**src/rtl/ula_arbiter_if.sv**
```systemverilog
// rtl/ula_arbiter_if.sv - request/grant bundle between requesters and the ALU select arbiter
interface ula_arbiter_if;
   logic [7:0] req;
   logic [7:0] gnt;
   logic [2:0] sel;
   logic       busy;

   modport master (output req, input gnt, input sel, input busy);
   modport slave  (input req, output gnt, output sel, output busy);
endinterface

```
**src/rtl/ula_arbiter.sv**
```systemverilog
// rtl/ula_arbiter.sv - round-robin owner arbiter for the ALU result mux with bounded hold time
module ula_arbiter #(
   parameter int unsigned MAX_HOLD = 4
) (
   input logic          clk,
   input logic          rst,
   ula_arbiter_if.slave bus
);

   localparam logic [3:0] MAX_HOLD_C = 4'(MAX_HOLD);

   typedef enum logic {IDLE, GRANT} state_t;

   state_t     state_q, state_d;
   logic [2:0] ptr_q,   ptr_d;
   logic [3:0] cnt_q,   cnt_d;
   logic [7:0] gnt_q,   gnt_d;
   logic [2:0] sel_q,   sel_d;

   logic       release_w;
   logic [2:0] search_start;
   logic       found;
   logic [2:0] found_idx;

   // An owner gives up the mux when it drops its request or has used its full hold budget.
   assign release_w = (state_q == GRANT) && (!bus.req[sel_q] || (cnt_q == MAX_HOLD_C));

   // On release the search begins just past the outgoing owner, so it sees the updated pointer in the same edge.
   assign search_start = release_w ? (sel_q + 3'd1) : ptr_q;

   // Find the first requester at or after search_start, wrapping 7 -> 0.
   always_comb begin
      logic [2:0] idx;
      found     = 1'b0;
      found_idx = 3'd0;
      idx       = 3'd0;
      for (int i = 0; i < 8; i++) begin
         idx = search_start + i[2:0];
         if (!found && bus.req[idx]) begin
            found     = 1'b1;
            found_idx = idx;
         end
      end
   end

   // Next-state logic: grant from IDLE, hold/count in GRANT, hand over or go idle on release.
   always_comb begin
      state_d = state_q;
      ptr_d   = ptr_q;
      cnt_d   = cnt_q;
      gnt_d   = gnt_q;
      sel_d   = sel_q;
      case (state_q)
         IDLE: begin
            gnt_d = 8'h00;
            cnt_d = 4'd0;
            if (found) begin
               state_d = GRANT;
               gnt_d   = 8'h01 << found_idx;
               sel_d   = found_idx;
               cnt_d   = 4'd1;
            end
         end
         GRANT: begin
            if (release_w) begin
               ptr_d = sel_q + 3'd1;
               if (found) begin
                  gnt_d = 8'h01 << found_idx;
                  sel_d = found_idx;
                  cnt_d = 4'd1;
               end else begin
                  state_d = IDLE;
                  gnt_d   = 8'h00;
                  cnt_d   = 4'd0;
               end
            end else begin
               cnt_d = cnt_q + 4'd1;
            end
         end
         default: begin
            state_d = IDLE;
            gnt_d   = 8'h00;
            cnt_d   = 4'd0;
         end
      endcase
   end

   // State register; reset clears ownership and restarts the search at requester 0.
   always_ff @(posedge clk) begin
      if (rst) begin
         state_q <= IDLE;
         ptr_q   <= 3'd0;
         cnt_q   <= 4'd0;
         gnt_q   <= 8'h00;
         sel_q   <= 3'd0;
      end else begin
         state_q <= state_d;
         ptr_q   <= ptr_d;
         cnt_q   <= cnt_d;
         gnt_q   <= gnt_d;
         sel_q   <= sel_d;
      end
   end

   assign bus.gnt  = gnt_q;
   assign bus.sel  = sel_q;
   assign bus.busy = |gnt_q;

endmodule

```
**src/flat_wrapper.sv**
```systemverilog
// flat-port wrapper written by rule: the top's interface ports become plain ports
module ula_arbiter_flat 
#(
   parameter int unsigned MAX_HOLD = 4
)
  (clk, rst, bus_req, bus_gnt, bus_sel, bus_busy);
  ula_arbiter_if bus_i ();
  input logic clk;
  input logic rst;
  input wire logic [$bits(bus_i.req)-1:0] bus_req;
  output wire logic [$bits(bus_i.gnt)-1:0] bus_gnt;
  output wire logic [$bits(bus_i.sel)-1:0] bus_sel;
  output wire logic [$bits(bus_i.busy)-1:0] bus_busy;
  assign bus_i.req = bus_req;
  assign bus_gnt = bus_i.gnt;
  assign bus_sel = bus_i.sel;
  assign bus_busy = bus_i.busy;
  ula_arbiter #(.MAX_HOLD(MAX_HOLD)) u_core (.clk(clk), .rst(rst), .bus(bus_i));
endmodule
```
**config.mk**
```make
export PLATFORM = ihp-sg13g2
export DESIGN_NAME = ula_arbiter_flat
export DESIGN_NICKNAME = d
export VERILOG_FILES = /design/src/rtl/ula_arbiter_if.sv /design/src/rtl/ula_arbiter.sv /design/src/flat_wrapper.sv
export SDC_FILE = /design/constraint.sdc
export NUM_CORES = 1
export LEC_CHECK = 0
export BUFFER_PORTS_ARGS = -buffer_cell sg13g2_buf_2
export CAP_MARGIN = 15
export CORE_MARGIN = 20
export CORE_UTILIZATION = 49
export CTS_CLUSTER_DIAMETER = 40
export DETAILED_ROUTE_END_ITERATION = 8
export GPL_TIMING_DRIVEN = 0
export MAX_ROUTING_LAYER = Metal4
export PLACE_DENSITY_LB_ADDON = 0.2
export SETUP_SLACK_MARGIN = 0.02
export SYNTH_ARGS = -nofsm -noshare
export SYNTH_HDL_FRONTEND = slang
export SYNTH_SLANG_ARGS = --single-unit
```
**constraint.sdc**
```tcl
create_clock -name clk -period 2.7 [get_ports clk]
set_clock_uncertainty 0.15 [all_clocks]
set_input_delay 0.27 -clock clk [delete_from_list [all_inputs] [get_ports clk]]
set_output_delay 0.27 -clock clk [all_outputs]
set_load 0.02 [all_outputs]
```
# Word-level counts from Yosys, hierarchy flattened
# Cells that the tools add are included.
# word_totals
output_inout_bits	12
regBits	19
# classes
add_sub_neg	9
magnitude_cmp	9
n_eq_ne	2
muxes	47
shift	1
bitwise_logic	1
reduce_logical	18
# ops
operator	n
3-bit by 4-bit less-than comparator with 1-bit output, second input constant	9
3-bit 2-to-1 mux	11
1-bit binary-select mux with 3-bit select	9
1-bit 2-to-1 mux	20
8-bit 2-to-1 mux	2
8-bit one-hot mux with 2 select lines	1
3-bit adder, second input constant	4
1-bit logical AND	8
1-bit logical NOT	8
4-bit one-hot mux with 2 select lines	1
8-bit OR reduction	1
1-bit by 3-bit << shifter with 8-bit output, first input constant	1
3-bit by 1-bit adder with 3-bit output, second input constant	2
3-bit by 2-bit adder with 3-bit output, second input constant	2
3-bit one-hot mux with 2 select lines	1
4-bit by 1-bit adder with 4-bit output, second input constant	1
4-bit by 3-bit equality test with 1-bit output, second input constant	1
4-bit 2-to-1 mux	1
2-bit != test, second input constant	1
1-bit one-hot mux with 2 select lines	1
1-bit logical OR	1
1-bit inverter	1

# Logic depth before layout (Yosys ltp)
# Gate-level depths: netlist of run 1.
# depth
ltp_word	34
depth_mapped	16

# Least setup slack after synthesis of run 1
# Ideal clock, no wire load.
# synth_timing
path_kind	register to register
startpoint	reg u_core.sel_q[0] (netlist: u_core.bus.sel[0])
endpoint	reg u_core.gnt_q[0] (netlist: u_core.bus.gnt[0])
n_path_buf	1
setup_ns	0.120
path_slack_ns	0.096
t_arrival_ns	2.334
synth_period_minus_slack_ns	2.604
stages_incl_launch_ff	14
path_cell_list	dfrbpq_1 and2_1 nor4_2 nor3_2 mux2_1 buf_4 a221oi_1 a22oi_1 a221oi_1 and3_1 a221oi_1 o21ai_1 nand3_1 a21o_1
# synth_via
elab_chain_len	34
word_cells_on_any_way	65
classes_between	8 x add/sub; 1 x eq/ne; 1 x shift; 38 x mux; 17 x reduce/logical
# synth_rtl
element	line_no	rtl
start, declared	ula_arbiter.sv:18	logic [2:0] sel_q, sel_d;
start signal, assigned	ula_arbiter.sv:101	sel_q <= sel_d;
branches (longest 34 deep; another with 3-bit by 1-bit adder with 3-bit output)	n/a	
end signal, assigned	ula_arbiter.sv:100	gnt_q <= gnt_d;
end, declared	ula_arbiter.sv:17	logic [7:0] gnt_q, gnt_d;
# Several ways; the timed one is not identified. The select of a mux whose other input is x is not followed.
# A chain may end at the register's enable or synchronous reset.

# Final worst setup path of run 1
# layout_timing
startpoint	reg u_core.sel_q[0] (netlist: u_core.bus.sel[0])
endpoint	reg u_core.gnt_q[7] (netlist: u_core.bus.gnt[7])
# The elaborated chain is that of the path after synthesis.

==> results of run 1 <==
## critical path, delay by kind of cell (launching register included)
family                 cells  cell delay (ns)
AO/OA/AOI/OAI              7             1.08
buffers and inverters      7             0.71
flip-flops                 1             0.22
multiplexers               1             0.25
AND/OR/NAND/NOR            4             0.40
## sequential cells by signal, indices dropped and copies added (netlist names)
register	count
u_core.cnt_q	4
u_core.bus.gnt	8
u_core.state_q	1
u_core.bus.sel	3
u_core.ptr_q	3
## power by group through the flow
stage | Sequential, µW | Combinational [µW] | Clock (µW)
after floorplan | 513 | 969 | 0
after global placement | 501 | 1260 | 0
after detailed placement | 503 | 1300 | 0
after CTS | 499 | 1690 | 135
after global routing | 505 | 2070 | 148
final | 502 | 1950 | 132
## placed cells by master (no fill, tap or decap), types with 11 or more instances in the layout
cell type,instances
o21ai_1,28
mux2_1,16
nand2_1,30
a21oi_1,14
buf_2,42
nand3_1,11
nor2_1,16
a221oi_1,22
and2_1,21
buf_4,13
tiehi,19
nor2b_1,12
dfrbpq_1,16
buf_1,77
## how the worst min path moves through the flow
| stage | to | depth (start not counted) |
|---|---|---|
| floorplan | u_core.cnt_q[3] | 2 |
| global placement | u_core.bus.gnt[2] | 2 |
| detailed placement | u_core.bus.gnt[5] | 2 |
| CTS | u_core.bus.gnt[5] | 2 |
| global route | u_core.bus.gnt[5] | 2 |
| finish | u_core.bus.gnt[2] | 2 |
## cells by family after synthesis
group | after synthesis | share of synthesized area (%)
other | 1 | 0.181
muxes | 19 | 9.59
xor gates and xnor gates | 8 | 2.90
AOI/OAI and AO/OA | 90 | 24.6
DFF | 19 | 23.2
buffers and inverters | 28 | 6.97
and+or+nand+nor | 142 | 32.5
## per-stage QoR
| step | util, % | std cells | cell area, µm² | setup TNS [ns] | power [µW] |
|---|---|---|---|---|---|
| 2_1_floorplan | - | 325 | 4140 | 0 | 1480 |
| 6_report | 70.6 | 450 | 5540 | -2.80 | 2590 |
| 4_1_cts | 66.9 | 427 | 5250 | -0.0250 | 2330 |
| 3_5_place_dp | 56.6 | 361 | 4440 | -9.35 | 1810 |
| 3_3_place_gp | 55.2 | 346 | 4330 | -5.63 | 1760 |
| 5_1_grt | 70.6 | 450 | 5540 | -4.33 | 2720 |
## per-layer routing
metal / vias to the layer above / part of all wire (%) / global-route usage (%)
Metal4: 0 / 14 / 0.744
Metal5: - / 0 / -
Metal1: 1412 / - / -
Metal2: 1367 / 48 / 24.1
Metal3: 278 / 39 / 12.4
## timing repair
item,4_1_cts,5_1_grt
pin swaps,28,29
hold endpoints to repair,0,0
endpoints found under the setup margin,13,13
gates resized for setup,59,12
hold buffers,0,0
setup buffers,60,27
## final cells by class
class	count	area, µm²
buffer	19	247
clock buffer	5	72.6
clock inverter	1	5.44
fill	356	2300
inverter	9	50.8
multi-input combinational	259	2940
sequential	19	936
tie	19	138
timing repair buffer	119	1160
==> summary.md, run 1 <==
| Metric | Value |
|---|---|
| Avg Vias per Cell | `between 6 and 7` |
| Clock share of power | `5.1%` |
| Final worst slack | `-0.263 ns` |
| DIE WIDTH | `roughly 130 µm` |
| R2R depth | `19` |
| Seq/Total Area, Yosys | `a little under a quarter` |
| Worst-path clk slew | `roughly 0.040 ns` |
| Vias in the first global route | `roughly 2800` |
| Worst slack, placed | `-0.808 ns` |
| Hold Startpoint | `u_core.bus.gnt[2]` |
| Area grow syn2layout | `38.2%` |
| Outcome | `complete, but fails checks` |
| Pwr per Cell Area | `around 470 mW/mm²` |
| VDD IR max | `4.51 mV` |
| Worst path slowest cell | `mux2_2` |
| Cts bufs inserted | `5` |
| FF+latch count, synth | `19` |
| WP data required | `around 2.6 ns` |
| Combinational cell fraction of total power | `between 70% and 80%` |
| Hold Path Class | `reg -> reg` |
| Port Buffers | `21` |
| Routed wl Metal4 | `1.64 mm` |
| Static leakage | `roughly 0.19 µW` |
| HPWL after DPL | `7.32 mm` |
| Critical Path, Cell by Cell | `buf_8 > buf_16 > nor2b_2 > nor4_2 > nor3_2 > mux2_2 > buf_8 > buf_16 > a221oi_1 > buf_2 > buf_1 > a22oi_1 > a221oi_1 > a21o_1 > a21oi_2 > a22oi_1 > buf_1 > nand3_1 > o21ai_1` |
| IO Pins | `22` |
| Vias | `3057` |
| Worst setup EP type | `register` |
| CP Max Fanout | `8` |
| Crit path DAT | `2.87 ns` |
| Row count | `23` |
| Final worst hold slack | `around 0.15 ns` |
| Initial Utilization | `~50%` |
| Ant. Diodes | `0` |
| Switching part of the total power | `a little over two fifths` |
| Fmax | `337 MHz` |
| Synth Flop Type | `dfrbpq_1` |
| Worst setup path end | `u_core.bus.gnt[7]` |
| Die height | `~130 µm` |
| Gr ovfl total | `0` |
| Fin. max-slew vios | `0` |
| Post-DRT Antenna Nets | `0` |
| Largest net degree at the start of global routing | `9` |
| Gr usage total | `between 10% and 20%` |
| Unrepaired setup endpoints after global routing | `true` |
| Wl on Metal2 | `approximately 5.7 mm` |
| Most frequent cell after synthesis | `nand2_1` |
| Reg2reg setup slack | `-0.26 ns` |
| # Taps | `0` |
| Net count, final | `461` |
| Core Box Area | `0.00785 mm²` |
| First-pass GRT wire length | `about 18 mm` |
| WS Path Type | `reg -> reg` |
| Mapped Area | `between 0.004 and 0.005 mm²` |
| Top-area cell type share of the netlist area | `a little under a quarter` |
| Worst slew pin tran | `0.278 ns` |
| Failing checks | `setup timing` |
| Post-DR wirelength/cell | `about 26 µm` |
| Setup violations, final | `12` |
| Tmin final | `between 2 and 3 ns` |
| Initial antenna violation count | `0` |
| Internal power | `~1500 µW` |
| Share of layout cells above drive strength 1 | `22.0%` |
| Startpoint class of the critical path | `register` |
| Number of max-fanout violations in the final report | `0` |
| Netlist cell types | `36` |
| Clk Latency, worst-skew pair | `0.19 ns` |
| GP Congestion | `0.629` |
| Starting DRT DRC Count | `a little over 400` |
| Slew margin rel. | `about nine tenths` |
| DRT Pass-1 Iters | `5` |
| Synth top cells by count | `nand2_1, o21ai_1, a21oi_1, a221oi_1, and2_1` |
| Register share of total power | `between 10% and 20%` |
| Synth area leader | `dfrbpq_1` |
| Max cap viols | `0` |
| Sw Pwr | `1140 µW` |
| Worst Setup SP | `u_core.bus.sel[0]` |
| Syn Area/Cell | `~13 µm²` |
| CTS tree | `built` |
| Die area | `approximately 0.017 mm²` |
| Final critical-path share of the clock period | `110%` |
| Yosys Warn Count | `1` |
| H-tree Lvls | `2` |
| R2R Path End | `u_core.bus.gnt[7]` |
| Clock Path Buffers | `2` |
| Synth top area cells | `dfrbpq_1, a221oi_1, mux2_1, o21ai_1, nand2_1` |
| Root buf cell | `buf_4` |
| Post-Synthesis Cells | `between 300 and 400` |
| Clock Sink Count | `19` |
| Final hold vios | `0` |
| WL Metal3 | `4.61 mm` |
| Reg-to-reg startpoint | `u_core.bus.sel[0]` |
| DRC Markers | `0` |
| CP max stage delay | `0.25 ns` |
| WL final | `around 12 mm` |
Power figures use the tool's default switching activity.
==> run 2, diff against run 1 <==
Settings changed: HOLD_SLACK_MARGIN set to 0.05, MAX_ROUTING_LAYER Metal4 to not set.
==> run 2 against run 1 <==
Against the previous run: the flow still finishes with violations (setup timing); setup slack got worse by 0.0012 ns; fmax barely moved; cell area barely moved; worst hold slack barely moved; sequential share of layout area barely moved.
==> summary.md, run 2 (synthesis gave the netlist of run 1 again) <==
| Metric | Value |
|---|---|
| Clk Latency, worst-skew pair | `0.19 ns (about the same)` |
| Worst slew pin tran | `0.278 ns (+0.000636 ns)` |
| Layout filler cell count | `354 (-0.56%)` |
| Post-DRT Antenna Nets | `0 (unchanged)` |
| Net count, final | `461 (unchanged)` |
| WP data required | `2.60 ns (about the same)` |
| Wl on Metal2 | `5.51 mm (-2.7%)` |
| Uppermost layer routed | `Metal5` |
| Starting DRT DRC Count | `397 (-1.7%)` |
| Avg Vias per Cell | `6.91 (+1.7%)` |
| Worst Setup SP | `u_core.bus.sel[0]` |
| DRC Markers | `0 (unchanged)` |
| Outcome | `complete, but fails checks` |
| Commonest cells after routing, fill and taps aside | `buf_1, buf_2, nand2_1` |
| Die area | `0.0170 mm² (unchanged)` |
| Row count | `23 (unchanged)` |
| Tmin final | `2.96 ns (+0.00122 ns)` |
| Hold Buf Count CTS | `0 (unchanged)` |
| Ant. Diodes | `0 (unchanged)` |
| Die height | `130 µm (unchanged)` |
| Final hold vios | `0 (unchanged)` |
| WS Path Type | `reg -> reg` |
| DRT Pass-1 Iters | `5 (unchanged)` |
| Static leakage | `0.189 µW (about the same)` |
| Port Buffers | `21 (unchanged)` |
| Vias in the first global route | `2759 (-0.36%)` |
| Hold Startpoint | `u_core.bus.gnt[2]` |
| Worst slack, placed | `-0.808 ns (unchanged)` |
| Gr ovfl total | `0 (unchanged)` |
| Share of layout cells above drive strength 1 | `22.2% (+0.22 points)` |
| Commonest non-fill, non-tap cell in the layout | `buf_1` |
| Largest net degree at the start of global routing | `9 (unchanged)` |
| WL Metal3 | `4.52 mm (-2.0%)` |
| CTS tree | `built` |
| Failing checks | `setup timing` |
| HPWL after DPL | `7.32 mm (unchanged)` |
| CP Max Fanout | `7 (-1)` |
| Clock Sink Count | `19 (unchanged)` |
| Fin. max-slew vios | `0 (unchanged)` |
| Number of flip-flops under the largest register name | `8 (unchanged)` |
| Pwr per Cell Area | `467 mW/mm² (about the same)` |
| Unrepaired setup endpoints after global routing | `true` |
| Crit path DAT | `2.87 ns (about the same)` |
| Post-DP Area | `0.00444 mm² (unchanged)` |
| Clock Path Buffers | `2 (unchanged)` |
| Vias | `3108 (+1.7%)` |
| Number of max-fanout violations in the final report | `0 (unchanged)` |
| Worst setup EP type | `register` |
| Cts bufs inserted | `5 (unchanged)` |
| Hold Path Class | `reg -> reg` |
| Core Box Area | `0.00785 mm² (unchanged)` |
| Root buf cell | `buf_4` |
| First-pass GRT wire length | `17.6 mm (-0.29%)` |
| Post-route cell area | `0.00554 mm² (about the same)` |
| Slew margin rel. | `88.9% (about the same)` |
| Initial antenna violation count | `0 (unchanged)` |
| Startpoint class of the critical path | `register` |
| DIE WIDTH | `130 µm (unchanged)` |
| Post-DR wirelength/cell | `26.9 µm (+1.5%)` |
| Worst-path clk slew | `0.04 ns (about the same)` |
| Post-Place Cells | `361 (unchanged)` |
| WL final | `12.1 mm (+1.5%)` |
| Setup violations, final | `12 (unchanged)` |
| Final worst slack | `-0.264 ns (-0.00122 ns)` |
| GP Congestion | `0.518 (-18%)` |
| Fmax | `337 MHz (about the same)` |
| VDD IR max | `4.53 mV (+0.30%)` |
| Reg-to-reg startpoint | `u_core.bus.sel[0]` |
| # Taps | `0 (unchanged)` |
| Final critical-path share of the clock period | `110% (about the same)` |
| IO Pins | `22 (unchanged)` |
| Area grow syn2layout | `38.2% (about the same)` |
| Initial Utilization | `51.1% (unchanged)` |
| Max cap viols | `0 (unchanged)` |
| Post-Layout Cell Count | `450 (unchanged)` |
| H-tree Lvls | `2 (unchanged)` |
| Routed wl Metal4 | `1.95 mm (+19%)` |
| Gr usage total | `8.88% (-3.5 points)` |
==> run 2: changes by cell type in the layout (fill, tap and decap cells not counted) <==
cell and delta:
buf_1 -1, buf_2 +1
==> run 2: stage by stage <==
stage	total power (µW)	setup TNS, ns	hold slack, ns	utilization (%)
CTS	2330	-0.0250	0.156	66.9
global placement	1760	-5.63	0.140	55.2
floorplan	1480	0	0.162	-
finish	2590	-2.76	0.153	70.7
global route	2720	-4.43	0.166	70.7
detailed placement	1810	-9.35	0.143	56.6
==> run 2: report_power, final <==
| part | internal [µW] | total, µW | switching (µW) |
|---|---|---|---|
| combinational | 914 | 1960 | 1040 |
| sequential | 464 | 502 | 37.4 |
| clock | 69.1 | 132 | 62.6 |
| total | 1450 | 2590 | 1140 |
==> run 2: timing repair <==
action,in CTS,in global routing
setup buffers,60,27
gates resized for setup,59,13
endpoints found under the setup margin,13,13
pin swaps,28,27
==> run 2: final cells by class <==
class	instances	area (µm²)	area share [%]
Tie cell	19	138	2.49
Sequential cell	19	936	16.9
Buffer	19	245	4.42
Timing Repair Buffer	119	1160	20.9
Multi-Input combinational cell	259	2940	53.0
Clock inverter	1	5.44	0.0982
Clock buffer	5	72.6	1.31
Inverter	9	50.8	0.917
==> run 2: worst max-delay path: stages (launching register included) <==
cell and delay [ns]:
dfrbpq_2 0.22, buf_8 0.10, buf_16 0.07, nor2b_2 0.06, nor4_2 0.05, nor3_2 0.21
mux2_2 0.26, buf_8 0.09, buf_16 0.07, a221oi_1 0.20, buf_2 0.16, buf_1 0.10
a22oi_1 0.10, a221oi_1 0.22, a21o_1 0.18, a21oi_2 0.08, a22oi_1 0.16, buf_1 0.11
nand3_1 0.10, o21ai_1 0.12
==> run 2: final timing paths <==
kind | end | slack (ns) | cells past startpoint
setup / recovery | u_core.bus.gnt[7] | -0.26 | 19
hold / removal | u_core.bus.gnt[2] | 0.15 | 2
setup reg to reg | u_core.bus.gnt[7] | -0.26 | 19
hold reg to reg | u_core.bus.gnt[2] | 0.15 | 2
==> run 2: metal layers <==
layer	global-route usage (%)	up-vias
Metal2	23.9	1373
Metal4	0.827	21
Metal5	0	-
Metal3	12.5	304
Metal1	-	1410
==> run 3, diff against run 2 <==
Settings changed: PLACE_DENSITY set to 0.7, PLACE_DENSITY_LB_ADDON 0.2 to not set.
==> run 3 against run 2 <==
Against the previous run: the flow still finishes with violations (setup timing); cell count decreased by 6.0%; core utilization fell by 3.8 points; via count shrank 7.4%; routed wire length decreased by 12%; combinational power is 12% lower; global-route usage fell by 0.41 points; sequential power about the same; fmax is 5.5% higher; setup slack gained 0.15 ns; total power shrank 9.0%; die area stayed put; critical endpoint is now u_core.bus.sel[0].
==> summary.md, run 3 (synthesis gave the netlist of run 1 again) <==
| Metric | Value |
|---|---|
| Largest net degree at the start of global routing | `9 (unchanged)` |
| HPWL after DPL | `7.36 mm (+0.45%)` |
| Row count | `23 (unchanged)` |
| Final critical-path share of the clock period | `104% (-5.7 points)` |
| Die area | `0.0170 mm² (unchanged)` |
| Vias in the first global route | `2663 (-3.5%)` |
| Worst setup EP type | `register` |
| Gr ovfl total | `0 (unchanged)` |
| Post-DR wirelength/cell | `25.3 µm (-5.9%)` |
| Reg2reg setup slack | `-0.11 ns (+0.15 ns)` |
| Commonest non-fill, non-tap cell in the layout | `buf_1` |
| Share of layout cells above drive strength 1 | `19.9% (-2.4 points)` |
| Worst slack, placed | `-0.826 ns (-0.0178 ns)` |
| # Taps | `0 (unchanged)` |
| Post-DRT Antenna Nets | `0 (unchanged)` |
| Starting DRT DRC Count | `187 (-53%)` |
| Fin. max-slew vios | `0 (unchanged)` |
| Hold Path Class | `reg -> reg` |
| Number of max-fanout violations in the final report | `0 (unchanged)` |
| Final Util | `66.8% (-3.8 points)` |
| Gr usage total | `8.47% (-0.41 points)` |
| Tmin final | `2.81 ns (-0.154 ns)` |
| H-tree Lvls | `2 (unchanged)` |
| WS Path Type | `reg -> reg` |
| IO Pins | `22 (unchanged)` |
| Number of flip-flops under the largest register name | `8 (unchanged)` |
| Slew margin rel. | `88.1% (-0.84 points)` |
| Final worst hold slack | `0.152 ns (-0.000402 ns)` |
| Vias | `2879 (-7.4%)` |
| Startpoint class of the critical path | `register` |
| DRC Markers | `0 (unchanged)` |
| Worst-path clk slew | `0.04 ns (about the same)` |
| Max cap viols | `0 (unchanged)` |
| Worst slew pin tran | `0.300 ns (+0.0211 ns)` |
| Area grow syn2layout | `30.7%` |
| Post-DP Area | `0.00444 mm² (unchanged)` |
| DRT Pass-1 Iters | `4 (-1)` |
| Crit path DAT | `2.73 ns (-0.14 ns)` |
| Pwr per Cell Area | `450 mW/mm² (-3.8%)` |
| DIE WIDTH | `130 µm (unchanged)` |
| Clock Path Buffers | `2 (unchanged)` |
| Initial Utilization | `51.1% (unchanged)` |
| Final worst slack | `-0.110 ns (+0.154 ns)` |
| WP data required | `2.62 ns (+0.02 ns)` |
| Clock Sink Count | `19 (unchanged)` |
| First-pass GRT wire length | `16.9 mm (-3.9%)` |
| Static leakage | `0.194 µW (+2.6%)` |
| Outcome | `complete, but fails checks` |
| VDD IR max | `4.48 mV (-1.1%)` |
| Ant. Diodes | `0 (unchanged)` |
| Clk Latency, worst-skew pair | `0.19 ns (about the same)` |
| Core Box Area | `0.00785 mm² (unchanged)` |
| CTS tree | `built` |
| CP Max Fanout | `8 (+1)` |
| Avg Vias per Cell | `6.81 (-1.5%)` |
| Cts bufs inserted | `5 (unchanged)` |
| Commonest cells after routing, fill and taps aside | `buf_1, buf_2, nand2_1` |
| Failing checks | `setup timing` |
| Root buf cell | `buf_4` |
| Port Buffers | `21 (unchanged)` |
| Unrepaired setup endpoints after global routing | `true` |
| Die height | `130 µm (unchanged)` |
| Pwr Total | `2360 µW (-9.0%)` |
| Initial antenna violation count | `0 (unchanged)` |
| GP Congestion | `0.519 (+0.19%)` |
| Fmax | `356 MHz (+5.5%)` |
| Post-route cell area | `0.00524 mm² (-5.4%)` |
| WL final | `10.7 mm (-12%)` |
| Final hold vios | `0 (unchanged)` |
| Net count, final | `434 (-5.9%)` |
| Setup violations, final | `10 (-2)` |
## run 3: cell count changes in the layout (fill, tap and decap cells not counted), sizes merged
| cell | change |
|---|---|
| buf | -27 |
## run 3: final timing paths
kind / cells past startpoint / endpoint / startpoint
max: 19 / u_core.bus.sel[0] / u_core.bus.sel[0]
min: 2 / u_core.bus.gnt[5] / u_core.bus.gnt[5]
max reg2reg: 19 / u_core.bus.sel[0] / u_core.bus.sel[0]
min reg2reg: 2 / u_core.bus.gnt[5] / u_core.bus.gnt[5]
## run 3: worst max-delay path, cell delays in order (launching register included)
cell      delay [ns]
dfrbpq_2        0.24
buf_8           0.10
nor2b_2         0.07
nor4_2          0.05
nor3_2          0.12
buf_2           0.12
buf_2           0.10
a21o_1          0.11
buf_2           0.11
buf_1           0.13
buf_4           0.14
mux2_1          0.13
a22oi_1         0.09
a221oi_1        0.24
nand2b_1        0.16
a21o_1          0.16
a22oi_1         0.15
buf_2           0.14
mux2_1          0.10
nor2b_1         0.09
## run 3: metrics by stage
stage,TNS [ns],cells
floorplan,0,325
global placement,-6.11,346
detailed placement,-9.56,361
CTS,-0.00827,420
global route,-2.89,423
finish,-0.984,423
## run 3: metal layers
metal   wire (µm)  part of all wire, %  vias up  GRT usage (%)
Metal3       4370                   41      204           11.7
Metal4       1120                   10        2          0.827
Metal2       5200                   49     1313           23.0
Metal1          -                    -     1360              -
Metal5          4                0.037        -              0
## run 3: area by class of cell
class                      instances  area, µm²
clock buffer                       5       72.6
multi-input combinational        259       2900
timing repair buffer              93        918
tie                               19        138
buffer                            18        218
clock inverter                     1       5.44
fill                             408       2600
inverter                           9       50.8
sequential                        19        936
## run 3: what timing repair did
| item | CTS | global route |
|---|---|---|
| pin swaps | 20 | 10 |
| hold buffers | 0 | 0 |
| endpoints found under the setup margin | 13 | 12 |
| setup buffers | 54 | 3 |
| resized for setup | 41 | 10 |
## run 3: report_power, final
| part | total (µW) | internal (µW) | switching, µW |
|---|---|---|---|
| clock | 132 | 69.1 | 62.7 |
| combinational | 1720 | 791 | 928 |
| sequential | 505 | 465 | 40.7 |
